--- config.mk ---
export PLATFORM = ihp-sg13g2
export DESIGN_NAME = ifu_flat
export DESIGN_NICKNAME = d
export VERILOG_FILES = /design/src/rtl/ifu_if.sv /design/src/rtl/ifu.sv /design/src/flat_wrapper.sv
export SDC_FILE = /design/constraint.sdc
export NUM_CORES = 1
export LEC_CHECK = 0
export ABC_AREA = 1
export BUFFER_PORTS_ARGS = -buffer_cell sg13g2_buf_2
export CORE_ASPECT_RATIO = 1.4
export CORE_UTILIZATION = 40
export DETAILED_ROUTE_END_ITERATION = 10
export SETUP_SLACK_MARGIN = 0.15
export SLEW_MARGIN = 0
export SYNTH_ARGS = -nofsm -noshare
export SYNTH_HDL_FRONTEND = slang
export SYNTH_SLANG_ARGS = --single-unit
--- constraint.sdc ---
create_clock -name clk -period 5.55 [get_ports clk]
set_input_delay 0.555 -clock clk [delete_from_list [all_inputs] [get_ports clk]]
set_output_delay 0.555 -clock clk [all_outputs]
set_load 0.05 [all_outputs]
--- src/rtl/ifu_if.sv ---
// Fetch bundle: imem request/ack channel, execute redirect, decode stream.
// Latency: none, wires only.
// Backpressure: instr_ready from decode, imem_ack from memory.
interface ifu_if #(
  parameter int XLEN = 32
);
  logic            imem_req;
  logic [XLEN-1:0] imem_addr;
  logic            imem_ack;
  logic [31:0]     imem_rdata;
  logic            redirect;
  logic [XLEN-1:0] redirect_pc;
  logic            instr_valid;
  logic            instr_ready;
  logic [29:0]     instr_out;
  logic [XLEN-1:0] instr_pc;
  logic            instr_illegal;

  // Fetch unit side.
  modport master (
    output imem_req, imem_addr, instr_valid, instr_out, instr_pc, instr_illegal,
    input  imem_ack, imem_rdata, redirect, redirect_pc, instr_ready
  );

  // Memory / execute / decode side.
  modport slave (
    input  imem_req, imem_addr, instr_valid, instr_out, instr_pc, instr_illegal,
    output imem_ack, imem_rdata, redirect, redirect_pc, instr_ready
  );
endinterface

--- src/rtl/ifu.sv ---
// Instruction fetch: PC owner, single-outstanding imem fetch, 2-entry instr FIFO.
// Latency: imem_ack at edge N gives instr_valid after edge N; 1 instr/cycle peak.
// Backpressure: instr_ready low holds the head; fetch stops issuing once the FIFO would fill.
module ifu #(
  parameter int              XLEN     = 32,
  parameter logic [XLEN-1:0] RESET_PC = '0
) (
  input logic   clk,
  input logic   rst_n,
  ifu_if.master bus
);

  typedef enum logic [1:0] {
    ST_IDLE    = 2'd0,
    ST_WAIT    = 2'd1,
    ST_DISCARD = 2'd2
  } state_t;

  typedef struct packed {
    logic [XLEN-1:0] pc;
    logic [29:0]     word;
    logic            illegal;
  } entry_t;

  state_t          state;
  state_t          state_nxt;
  logic [XLEN-1:0] fetch_pc;
  logic [XLEN-1:0] req_addr;
  logic [XLEN-1:0] pc_inc;
  logic [XLEN-1:0] redirect_aligned;
  entry_t          fifo_mem [2];
  entry_t          head;
  entry_t          new_entry;
  logic            wr_ptr;
  logic            rd_ptr;
  logic [1:0]      count;
  logic [1:0]      occ_after_pop;
  logic            pop;
  logic            push;
  logic            issue;
  logic            unused_redirect_lsbs;

  // Head consumption and the occupancy that this cycle's issue decision sees.
  always_comb begin
    pop              = (count != 2'd0) && bus.instr_ready;
    occ_after_pop    = count - {1'b0, pop};
    pc_inc           = fetch_pc + XLEN'(4);
    redirect_aligned = {bus.redirect_pc[XLEN-1:2], 2'b00};
    unused_redirect_lsbs = ^bus.redirect_pc[1:0];
    new_entry.pc      = fetch_pc;
    new_entry.word    = bus.imem_rdata[31:2];
    new_entry.illegal = (bus.imem_rdata[1:0] != 2'b11);
  end

  // State register.
  always_ff @(posedge clk) begin
    if (!rst_n) begin
      state <= ST_IDLE;
    end else begin
      state <= state_nxt;
    end
  end

  // Next state: a redirect always wins over a same-cycle ack; issue only with room after the pop.
  always_comb begin
    state_nxt = state;
    case (state)
      ST_IDLE: begin
        if (!bus.redirect && (occ_after_pop < 2'd2)) begin
          state_nxt = ST_WAIT;
        end
      end
      ST_WAIT: begin
        if (bus.redirect && bus.imem_ack) begin
          state_nxt = ST_IDLE;
        end else if (bus.redirect) begin
          state_nxt = ST_DISCARD;
        end else if (bus.imem_ack) begin
          // After the push the FIFO holds occ_after_pop+1; keep fetching only if that is below 2.
          state_nxt = (occ_after_pop == 2'd0) ? ST_WAIT : ST_IDLE;
        end
      end
      ST_DISCARD: begin
        if (bus.imem_ack) begin
          state_nxt = ST_IDLE;
        end
      end
      default: state_nxt = ST_IDLE;
    endcase
  end

  // Outputs: memory port from state/registered address, decode port from the FIFO head.
  always_comb begin
    push  = (state == ST_WAIT) && bus.imem_ack && !bus.redirect;
    issue = (state_nxt == ST_WAIT) && ((state == ST_IDLE) || push);
    head  = fifo_mem[rd_ptr];
    bus.imem_req      = (state != ST_IDLE);
    bus.imem_addr     = req_addr;
    bus.instr_valid   = (count != 2'd0);
    bus.instr_out     = head.word;
    bus.instr_pc      = head.pc;
    bus.instr_illegal = head.illegal;
  end

  // Fetch PC tracks the next word to fetch; req_addr is frozen while a request is outstanding,
  // so a redirect during WAIT moves fetch_pc without disturbing the address on the port.
  always_ff @(posedge clk) begin
    if (!rst_n) begin
      fetch_pc <= RESET_PC;
      req_addr <= RESET_PC;
    end else begin
      if (bus.redirect) begin
        fetch_pc <= redirect_aligned;
      end else if (push) begin
        fetch_pc <= pc_inc;
      end
      if (issue) begin
        req_addr <= push ? pc_inc : fetch_pc;
      end
    end
  end

  // Two-entry FIFO; a redirect flushes it, which also drops any same-cycle pop.
  always_ff @(posedge clk) begin
    if (!rst_n) begin
      wr_ptr <= 1'b0;
      rd_ptr <= 1'b0;
      count  <= 2'd0;
      for (int i = 0; i < 2; i++) begin
        fifo_mem[i] <= '{pc: RESET_PC, word: '0, illegal: 1'b0};
      end
    end else if (bus.redirect) begin
      wr_ptr <= 1'b0;
      rd_ptr <= 1'b0;
      count  <= 2'd0;
    end else begin
      if (push) begin
        fifo_mem[wr_ptr] <= new_entry;
        wr_ptr           <= ~wr_ptr;
      end
      if (pop) begin
        rd_ptr <= ~rd_ptr;
      end
      count <= count + {1'b0, push} - {1'b0, pop};
    end
  end

endmodule

--- src/flat_wrapper.sv ---
// flat-port wrapper written by rule: the top's interface ports become plain ports
module ifu_flat 
#(
  parameter int              XLEN     = 32,
  parameter logic [XLEN-1:0] RESET_PC = '0
)
  (clk, rst_n, bus_imem_req, bus_imem_addr, bus_instr_valid, bus_instr_out, bus_instr_pc, bus_instr_illegal, bus_imem_ack, bus_imem_rdata, bus_redirect, bus_redirect_pc, bus_instr_ready);
  ifu_if #(.XLEN(XLEN)) bus_i ();
  input logic clk;
  input logic rst_n;
  output wire logic [$bits(bus_i.imem_req)-1:0] bus_imem_req;
  output wire logic [$bits(bus_i.imem_addr)-1:0] bus_imem_addr;
  output wire logic [$bits(bus_i.instr_valid)-1:0] bus_instr_valid;
  output wire logic [$bits(bus_i.instr_out)-1:0] bus_instr_out;
  output wire logic [$bits(bus_i.instr_pc)-1:0] bus_instr_pc;
  output wire logic [$bits(bus_i.instr_illegal)-1:0] bus_instr_illegal;
  input wire logic [$bits(bus_i.imem_ack)-1:0] bus_imem_ack;
  input wire logic [$bits(bus_i.imem_rdata)-1:0] bus_imem_rdata;
  input wire logic [$bits(bus_i.redirect)-1:0] bus_redirect;
  input wire logic [$bits(bus_i.redirect_pc)-1:0] bus_redirect_pc;
  input wire logic [$bits(bus_i.instr_ready)-1:0] bus_instr_ready;
  assign bus_imem_req = bus_i.imem_req;
  assign bus_imem_addr = bus_i.imem_addr;
  assign bus_instr_valid = bus_i.instr_valid;
  assign bus_instr_out = bus_i.instr_out;
  assign bus_instr_pc = bus_i.instr_pc;
  assign bus_instr_illegal = bus_i.instr_illegal;
  assign bus_i.imem_ack = bus_imem_ack;
  assign bus_i.imem_rdata = bus_imem_rdata;
  assign bus_i.redirect = bus_redirect;
  assign bus_i.redirect_pc = bus_redirect_pc;
  assign bus_i.instr_ready = bus_instr_ready;
  ifu #(.XLEN(XLEN), .RESET_PC(RESET_PC)) u_core (.clk(clk), .rst_n(rst_n), .bus(bus_i));
endmodule
==> flow_summary_export.csv, run 1 <==
group,metric,value,unit
setup_path,reg2reg_from,"u_core.state[0]",
floorplanning,die_area,54800,µm²
timing,rsz0062_at_grt,"false",
floorplanning,io_pins,166,
clock_network,clockRootBuffer,"buf_8",
floorplanning,tap_cells,0,
placement,portBuffers,159,
routing,dr.max_layer_used,"Metal4",
floorplanning,core_region_area,38600,µm²
setup_path,crit_path_end,"u_core.bus.imem_addr[31]",
setup_path,path_class,"input port to flip-flop",
final_layout,finalNetCount,1482,
pwr,powerDensity,168,nW/µm²
setup_path,crit_chain,"buf_2 > nand3_1 > nor3_2 > nand4_1 > nor3_2 > nand4_1 > nor3_1 > nand4_1 > nor3_2 > nand4_1 > nand2_1 > nand2_2 > nor2b_1 > nor2b_2",
setup_path,startpoint_type,"input port",
floorplanning,die_w,203,µm
status,status,"finished, violations left",
setup_path,cp_num_cells,14,
routing,vias,7168,
clock_network,clk_latency,0.38,ns
global_routing,grt.total_usage,7.66,%
clock_network,htree_levels,5,
routing,drt-metal2-wl,16500,µm
routing,ant_nets,0,
routing,routed_wl,30900,µm
setup_path,critPathLaunch,"bus_imem_ack",
timing,min_period,2.95,ns
clock_network,cts_tree,"built",
final_layout,drive_above_1_share,15.4,%
clock_network,cts_setup_buffers,0,
routing,via_per_inst,5.07,
routing,dr.first_iter.drc_count,375,
timing,hold_viol_final,0,
pwr,irDropWorstVdd,4.88,mV
global_routing,antenna_found_initial,0,
global_routing,grt_max_degree,17,
setup_path,slowest_delay,0.38,ns
floorplanning,std_cell_rows,61,
timing,setup_tns,0,ns
floorplanning,start_util,40.9,%
setup_path,crit_path_frequent_cell,"nand4_1",
timing,relSlewSlack,81.0,%
routing,wl_metal4,520,µm
setup_path,crit_family,"simple AND/OR/NAND/NOR gates",
global_routing,overflow,0,
clock_network,cts_buffer_depth,3,
synth,yosysWarnings,1,
routing,drc,0,
final_layout,n_antenna_cell,0,
clock_network,clkTransAtPathRegs,0.03,ns
setup_path,required,5.81,ns
job,drv_cap,0,
clock_network,cts.sinks,189,
global_routing,grt_first_pass_wirelength,48600,µm
synth,syn-cell-area,15800,µm²
timing,max_freq,339,MHz
timing,drv_fanout,1,
setup_path,cp.arrival,3.21,ns
routing,dr.pass1.iters,4,
synth,ys_top_cells_by_area,"dfrbpq_1, o21ai_1, nand2_1",
pwr,power,3.39,mW
routing,wire_per_inst,21.8,µm
setup_path,cp_num_buf_inv,1,
timing,fin_skew,0.00763,ns
routing,dr_wl_metal3,13800,µm
synth,synth_cell_types,27,
status,violations,"fanout limit",
hold_path,min_path_type,"flip-flop to flip-flop",
clock_network,holdBufCountCts,0,
setup_path,cp-end-kind,"flip-flop",
setup_path,cp_max_fo,5,
timing,fin_crit_sh,53.2,%
clock_network,cts_made_buffers,49,
timing,drv_slew,0,
clock_network,cts_resized,0,
global_routing,grt_pass1_vias,7610,
placement,gp_congestion,0.523,
placement,hpwl,24400,µm
floorplanning,die_y,270,µm
synth,post-synth-top-area-cell,"dfrbpq_1",
synth,yosysTopAreaCellShare,58.7,%
synth,ys_seq_area_share,58.7,%
final_layout,area.growth.synth_to_final,27.8,%
timing,setup_viol_count_final,0,
final_layout,utilization,52.2,%
synth,syn_avg_cell_area,15.8,µm²
synth,syn_inst,998,
setup_path,reg2reg_slack,2.63,ns
setup_path,reg2reg_depth,13,
pwr,p_leak,1250,nW
timing,tightest_slew,0.476,ns
setup_path,slowest_stage,"nand4_1",
setup_path,timing.rr.end,"u_core.bus.imem_addr[31]",
synth,ys_ff_latch,189,
==> worst min path at each step <==
stage	startpoint	end	slack (ns)	cells past startpoint
final	u_core.fetch_pc[6]	u_core.fifo_mem[0][37]	0.28	2
after global routing	bus_imem_ack	u_core.state[1]	0.28	2
after CTS	u_core.fetch_pc[21]	u_core.fifo_mem[0][52]	0.28	2
after detailed placement	u_core.fetch_pc[21]	u_core.fifo_mem[0][52]	0.28	2
after global placement	u_core.fetch_pc[21]	u_core.fifo_mem[0][52]	0.28	2
after floorplan	u_core.fetch_pc[6]	u_core.fifo_mem[0][37]	0.27	2
==> cell families (layout without fill, tap and decap cells) <==
| family | count (synthesis) | after routing | share of synthesized area (%) |
|---|---|---|---|
| other cells | 2 | 193 | 0.0920 |
| flops | 189 | 189 | 58.7 |
| buf+inv | 212 | 437 | 8.54 |
| compound gates | 321 | 321 | 18.5 |
| simple gates | 257 | 257 | 12.6 |
| xor+xnor | 17 | 17 | 1.56 |
==> per-layer routing <==
layer   vias up  track usage [%]
Metal5        -                0
Metal4        0                0
Metal3       80             12.1
Metal2     3099             19.3
Metal1     3989                -
==> layout by cell type (no fill, tap or decap), drive strengths merged <==
cell type  netlist  layout
nand4            4       4
nand2b           8       8
a21oi           67      67
o21ai          253     253
nor2b            5       5
dfrbpq         189     189
tielo            1       4
tiehi            1     189
inv            142     145
nor3            12      12
nor2            16      16
and2             1       1
a21o             1       1
nor4             1       1
xnor2           16      16
xor2             1       1
buf             70     292
nand2          202     202
or2              1       1
nand3            7       7
==> worst register-to-register path, stage delays in order (launching register included) <==
cell and delay (ns):
dfrbpq_1 0.21, nand3_1 0.22, nor3_2 0.21, nand4_1 0.35, nor3_2 0.19, nand4_1 0.38, nor3_1 0.30, nand4_1 0.35
nor3_2 0.21, nand4_1 0.13, nand2_1 0.07, nand2_2 0.07, nor2b_1 0.09, nor2b_2 0.04
==> registers in the layout (all words and copies together), names as in the netlist, named ones only <==
name	flops
u_core.bus.imem_addr	30
u_core.fetch_pc	30
u_core.fifo_mem	122
u_core.count	2
u_core.rd_ptr	1
u_core.wr_ptr	1
u_core.state	2
==> cell usage after synthesis (all sizes together) <==
cell type and instances:
dfrbpq 189, nor2b 5, and2 1, xnor2 16
nor3 12, nand4 4, nand3 7, or2 1
inv 142, a21o 1, nor2 16, a21oi 67
tielo 1, nor4 1, xor2 1, buf 70
nand2 202, tiehi 1, nand2b 8, o21ai 253
==> area by class of cell <==
class | instances | area [µm²]
inverter | 142 | 778
clock inverter | 3 | 16.3
fill | 2227 | 18500
tie | 193 | 1400
timing repair buffer | 243 | 2050
multi-input combinational | 595 | 5160
sequential | 189 | 9260
clock buffer | 49 | 1500
==> power by group <==
group	internal, mW	switching [mW]
clock network	0.857	0.424
logic	0.0533	0.137
registers	1.89	0.0169
==> per-stage QoR <==
step / worst slack (ns) / cell area [µm²] / hold WS (ns) / cells
finish: 2.60 / 20200 / 0.282 / 1414
global route: 2.20 / 20200 / 0.282 / 1414
floorplan: 3.25 / 17200 / 0.268 / 1189
CTS: 2.58 / 20200 / 0.283 / 1414
detailed placement: 2.20 / 18600 / 0.277 / 1362
global placement: 2.24 / 18600 / 0.275 / 1362
Power figures use the tool's default switching activity.
==> run 2: changes to the inputs <==
Clock period 5.55 ns to 2.9 ns, I/O delays scaled along.
==> flow_summary_export.csv, run 2 (same netlist as run 1, synthesis figures left out) <==
group,metric,value,unit
clock_network,cts_made_buffers,49,
global_routing,grt_pass1_vias,7605,
clock_network,cts_tree,"built",
global_routing,overflow,0,
clock_network,cts.sinks,189,
job,drv_cap,0,
placement,portBuffers,159,
setup_path,reg2reg_depth,16,
hold_path,min_path_type,"input port to flip-flop",
global_routing,grt_first_pass_wirelength,48800,µm
timing,max_freq,407,MHz
setup_path,cp_max_fo,5,
routing,wire_per_inst,22.0,µm
setup_path,startpoint_type,"flip-flop",
clock_network,clkTransAtPathRegs,0.03,ns
timing,setup_tns,0,ns
placement,hpwl,25000,µm
setup_path,reg2reg_slack,0.44,ns
routing,vias,7264,
timing,setup_viol_count_final,0,
final_layout,top_register,"u_core.fifo_mem",
final_layout,mostFrequentLayoutCell,"o21ai_1",
floorplanning,tap_cells,0,
clock_network,holdBufCountCts,0,
setup_path,cp-end-kind,"flip-flop",
clock_network,htree_levels,5,
timing,fin_crit_sh,84.7,%
pwr,powerDensity,319,nW/µm²
hold_path,hold_depth,2,
final_layout,multi_input_area,5160,µm²
clock_network,cts_setup_buffers,0,
timing,rsz0062_at_grt,"false",
routing,dr.pass1.iters,5,
floorplanning,start_util,40.9,%
final_layout,n_antenna_cell,0,
clock_network,clk_latency,0.37,ns
final_layout,layout.area.seq,9260,µm²
placement,gp_congestion,0.531,
pwr,p_leak,1240,nW
floorplanning,std_cell_rows,61,
clock_network,cts_buffer_depth,3,
routing,drc,0,
setup_path,cp.arrival,2.71,ns
setup_path,required,3.15,ns
clock_network,cts_resized,0,
global_routing,grt_max_degree,17,
timing,drv_slew,0,
status,status,"finished, violations left",
routing,dr.first_iter.drc_count,253,
timing,min_period,2.46,ns
global_routing,antenna_found_initial,0,
routing,routed_wl,31400,µm
floorplanning,die_w,203,µm
routing,ant_nets,0,
floorplanning,die_area,54800,µm²
placement,dp_slack,0.234,ns
floorplanning,io_pins,166,
final_layout,largest_reg_flops,122,
status,violations,"fanout limit",
routing,via_per_inst,5.08,
timing,fin_skew,0.00492,ns
pwr,irDropWorstVdd,5.45,mV
timing,relSlewSlack,77.5,%
final_layout,finalNetCount,1497,
final_layout,final_cell_mix,"o21ai_1, nand2_1, dfrbpq_1, tiehi, buf_2",
global_routing,grt.total_usage,7.73,%
final_layout,fillers,2268,
timing,hold_viol_final,0,
timing,layout_setup_ws,0.443,ns
final_layout,drive_above_1_share,15.7,%
floorplanning,die_y,270,µm
timing,tightest_slew,0.564,ns
setup_path,path_class,"flip-flop to flip-flop",
final_layout,area.growth.synth_to_final,28.6,%
clock_network,clockRootBuffer,"buf_8",
floorplanning,core_region_area,38600,µm²
pwr,power,6.47,mW
timing,drv_fanout,1,
[run 2: cell types whose count changed in the layout (fill, tap and decap cells not counted), sizes merged]
| cell | before | now |
|---|---|---|
| buf | 292 | 307 |
[run 2: per-layer routing]
| metal | global-route usage, % | wire length (µm) | up-vias |
|---|---|---|---|
| Metal3 | 12.4 | 14100 | 102 |
| Metal1 | - | - | 4030 |
| Metal2 | 19.2 | 16300 | 3132 |
| Metal4 | 0 | 962 | 0 |
| Metal5 | 0 | 0 | - |
[run 2: stage by stage]
step           instance area, µm²  hold WS [ns]  util [%]  cells
6_report                    20300        0.0699      52.5   1429
5_1_grt                     20300        0.0394      52.5   1429
4_1_cts                     20200        0.0493      52.4   1424
3_5_place_dp                18700         0.280      48.5   1372
3_3_place_gp                18700         0.275      48.5   1372
2_1_floorplan               17200         0.268         -   1189
[run 2: area by class of cell]
class | count | share of cell area (%)
sequential | 189 | 45.6
multi-input combinational | 595 | 25.4
timing repair buffer | 258 | 10.7
clock buffer | 49 | 7.41
tie | 193 | 6.90
inverter | 142 | 3.84
clock inverter | 3 | 0.0805
[run 2: worst max-delay path, cell delays in order, from the launching register on]
cell	delay, ns
dfrbpq_1	0.21
nand3_1	0.21
nor3_2	0.20
nand4_1	0.15
buf_2	0.12
nor3_2	0.13
nand4_1	0.24
nor2_2	0.14
nand3_1	0.24
nor3_2	0.13
nand3_1	0.11
buf_4	0.10
nor3_2	0.11
nand3_1	0.12
nand2_2	0.05
nor2b_1	0.04
nor2b_2	0.04
[run 2: final timing paths]
kind | from | endpoint
hold / removal | bus_imem_ack | u_core.state[1]
setup reg to reg | u_core.state[0] | u_core.fetch_pc[31]
setup / recovery | u_core.state[0] | u_core.fetch_pc[31]
hold reg to reg | u_core.fetch_pc[6] | u_core.fifo_mem[0][37]
[run 2: power by group]
group	internal, mW	switching (mW)
logic	0.103	0.264
clock network	1.64	0.806
registers	3.63	0.0337
total	5.37	1.10
==> run 3: changes to the inputs <==
Settings changed: ABC_AREA 1 to 0.
Clock period 2.9 ns to 2.5 ns, I/O delays scaled along.
==> flow_summary_export.csv, run 3 <==
group,metric,value,unit
status,status,"finished, violations left",
status,violations,"fanout limit",
hold_path,min_path_type,"input port to flip-flop",
setup_path,slowest_stage,"buf_1",
pwr,power_frac_comb,5.1,%
clock_network,cts_buffer_depth,3,
timing,drv_fanout,1,
floorplanning,core_region_area,40600,µm²
final_layout,utilization,50.8,%
routing,routed_wl,33400,µm
floorplanning,start_util,40.4,%
synth,syn_avg_cell_area,17.6,µm²
clock_network,holdBufCountCts,0,
timing,timing.hold.ws,0.0356,ns
floorplanning,die_w,206,µm
routing,via_per_inst,5.42,
routing,ant_nets,0,
synth,yosysWarnings,1,
global_routing,grt_max_degree,17,
routing,dr_wl_metal3,14700,µm
routing,vias,7242,
floorplanning,tap_cells,0,
final_layout,largest_reg_flops,122,
floorplanning,die_y,275,µm
placement,gp_congestion,0.519,
routing,drt-metal2-wl,18000,µm
job,drv_cap,0,
synth,ys_top_cells_by_area,"dfrbpq_1, mux2_1, nand2_1",
clock_network,clkTransAtPathRegs,0.03,ns
clock_network,clk_latency,0.37,ns
synth,yosysMostFrequentCell,"dfrbpq_1",
final_layout,fillers,2367,
timing,relSlewSlack,78.4,%
routing,dr.first_iter.drc_count,352,
clock_network,clockRootBuffer,"buf_8",
timing,max_freq,548,MHz
pwr,irDropWorstVdd,5.56,mV
timing,setup_viol_count_final,0,
synth,synthFlopType,"dfrbpq_1",
final_layout,top_register,"u_core.fifo_mem",
placement,hpwl,26000,µm
timing,setup_tns,0,ns
placement,portBuffers,159,
floorplanning,die_area,56600,µm²
global_routing,grt_pass1_vias,7610,
timing,rsz0062_at_grt,"false",
floorplanning,io_pins,166,
pwr,seqPwrFrac,56.8,%
synth,synth_cell_types,31,
synth,ys_seq_area_share,56.5,%
timing,drv_slew,0,
setup_path,required,2.25,ns
final_layout,final_cell_mix,"dfrbpq_1, tiehi, buf_2",
placement,place_area,19100,µm²
timing,hold_viol_final,0,
synth,synthTopCellsByCount,"dfrbpq_1, nand2_1, o21ai_1",
clock_network,cts_setup_buffers,0,
final_layout,drive_above_1_share,16.0,%
final_layout,finalNetCount,1404,
routing,wire_per_inst,25.0,µm
clock_network,cts_tree,"built",
pwr,p_leak,1340,nW
pwr,powerDensity,362,nW/µm²
routing,dr.pass1.iters,4,
routing,drc,0,
global_routing,grt_first_pass_wirelength,51700,µm
setup_path,reg2reg_slack,0.70,ns
setup_path,path_class,"flip-flop to primary output",
placement,dp_slack,0.640,ns
setup_path,crit_chain,"buf_1 > buf_1 > mux2_1 > buf_2",
pwr,p_int,6.21,mW
timing,fin_skew,0.00579,ns
timing,layout_setup_ws,0.676,ns
pwr,p_clk_share,38.1,%
final_layout,finish.instance_area,20600,µm²
final_layout,n_antenna_cell,0,
setup_path,cp-end-kind,"primary output",
global_routing,grt.total_usage,7.95,%
synth,syn-cell-area,16400,µm²
timing,min_period,1.82,ns
floorplanning,std_cell_rows,63,
pwr,p_sw_share,16.8,%
synth,post-synth-top-area-cell,"dfrbpq_1",
setup_path,cp.arrival,1.57,ns
setup_path,startpoint_type,"flip-flop",
pwr,p_switching,1.25,mW
synth,ys_ff_latch,189,
timing,fin_crit_sh,72.9,%
clock_network,cts_made_buffers,49,
routing,wl_metal4,662,µm
setup_path,slowest_delay,0.29,ns
global_routing,antenna_found_initial,0,
clock_network,cts.sinks,189,
clock_network,htree_levels,5,
clock_network,cts_resized,0,
synth,syn_inst,930,
setup_path,crit_path_frequent_cell,"buf_1",
setup_path,cp_max_fo,8,
final_layout,area.growth.synth_to_final,25.8,%
global_routing,overflow,0,
synth,yosysTopAreaCellShare,56.5,%
timing,tightest_slew,0.541,ns
[run 3: cell count changes in the layout (fill, tap and decap cells not counted), sizes merged, moves of 6 or more]
cell,previous run,this run
nor4,1,15
a22oi,0,61
o21ai,253,113
nand4,4,10
xnor2,16,23
nand2,202,146
a21oi,67,58
xor2,1,11
inv,145,75
mux2,0,62
[run 3: path summary, 6_finish.rpt]
check                          from  depth (start not counted)                        to
max                       flip-flop                          4         bus_instr_out[25]
max reg2reg      u_core.fetch_pc[9]                          6  u_core.bus.imem_addr[27]
min                    bus_imem_ack                          2           u_core.state[1]
min reg2reg  u_core.fifo_mem[1][40]                          2    u_core.fifo_mem[1][40]
[run 3: routing by layer]
layer / global-route usage [%] / share of wire, % / vias up
Metal5: 0 / 0.081 / -
Metal2: 20.0 / 54 / 3198
Metal3: 12.5 / 44 / 110
Metal1: - / - / 3926
Metal4: 0.00767 / 2.0 / 8
[run 3: through the flow]
stage	std cells	power, mW
final	1336	7.47
after global routing	1336	7.69
after CTS	1336	7.51
after detailed placement	1284	4.66
after global placement	1284	4.65
after floorplan	1121	4.53
[run 3: worst max-delay path, delay by kind of cell, from the launching register on]
family	cells	cell delay, ns
flops	1	0.26
buf+inv	3	0.71
mux	1	0.22
[run 3: cell families (layout without fill, tap and decap cells)]
| group | Yosys count | in the layout | share of synthesized area (%) |
|---|---|---|---|
| AO/OA/AOI/OAI | 233 | 233 | 13.6 |
| XOR/XNOR | 34 | 34 | 3.01 |
| buffers and inverters | 164 | 379 | 7.48 |
| flip-flops | 189 | 189 | 56.5 |
| multiplexers | 62 | 62 | 6.86 |
| other | 2 | 193 | 0.0885 |
| AND/OR/NAND/NOR | 246 | 246 | 12.5 |
[run 3: cell type report]
type,instances,area (µm²),share of cell area (%)
inverters,72,392,1.90
clock inverters,3,16.3,0.0791
flip-flops and latches,189,9260,44.9
tie cells,193,1400,6.79
clock buffers,49,1500,7.29
repair buffers,255,2160,10.5
multi-input cells,575,5900,28.6
[run 3: power groups by stage]
stage	clock, mW	sequential [mW]	combinational (mW)
finish	2.84	4.24	0.384
global route	3.02	4.25	0.423
CTS	2.89	4.24	0.383
detailed placement	0	4.28	0.381
global placement	0	4.28	0.378
floorplan	0	4.31	0.221
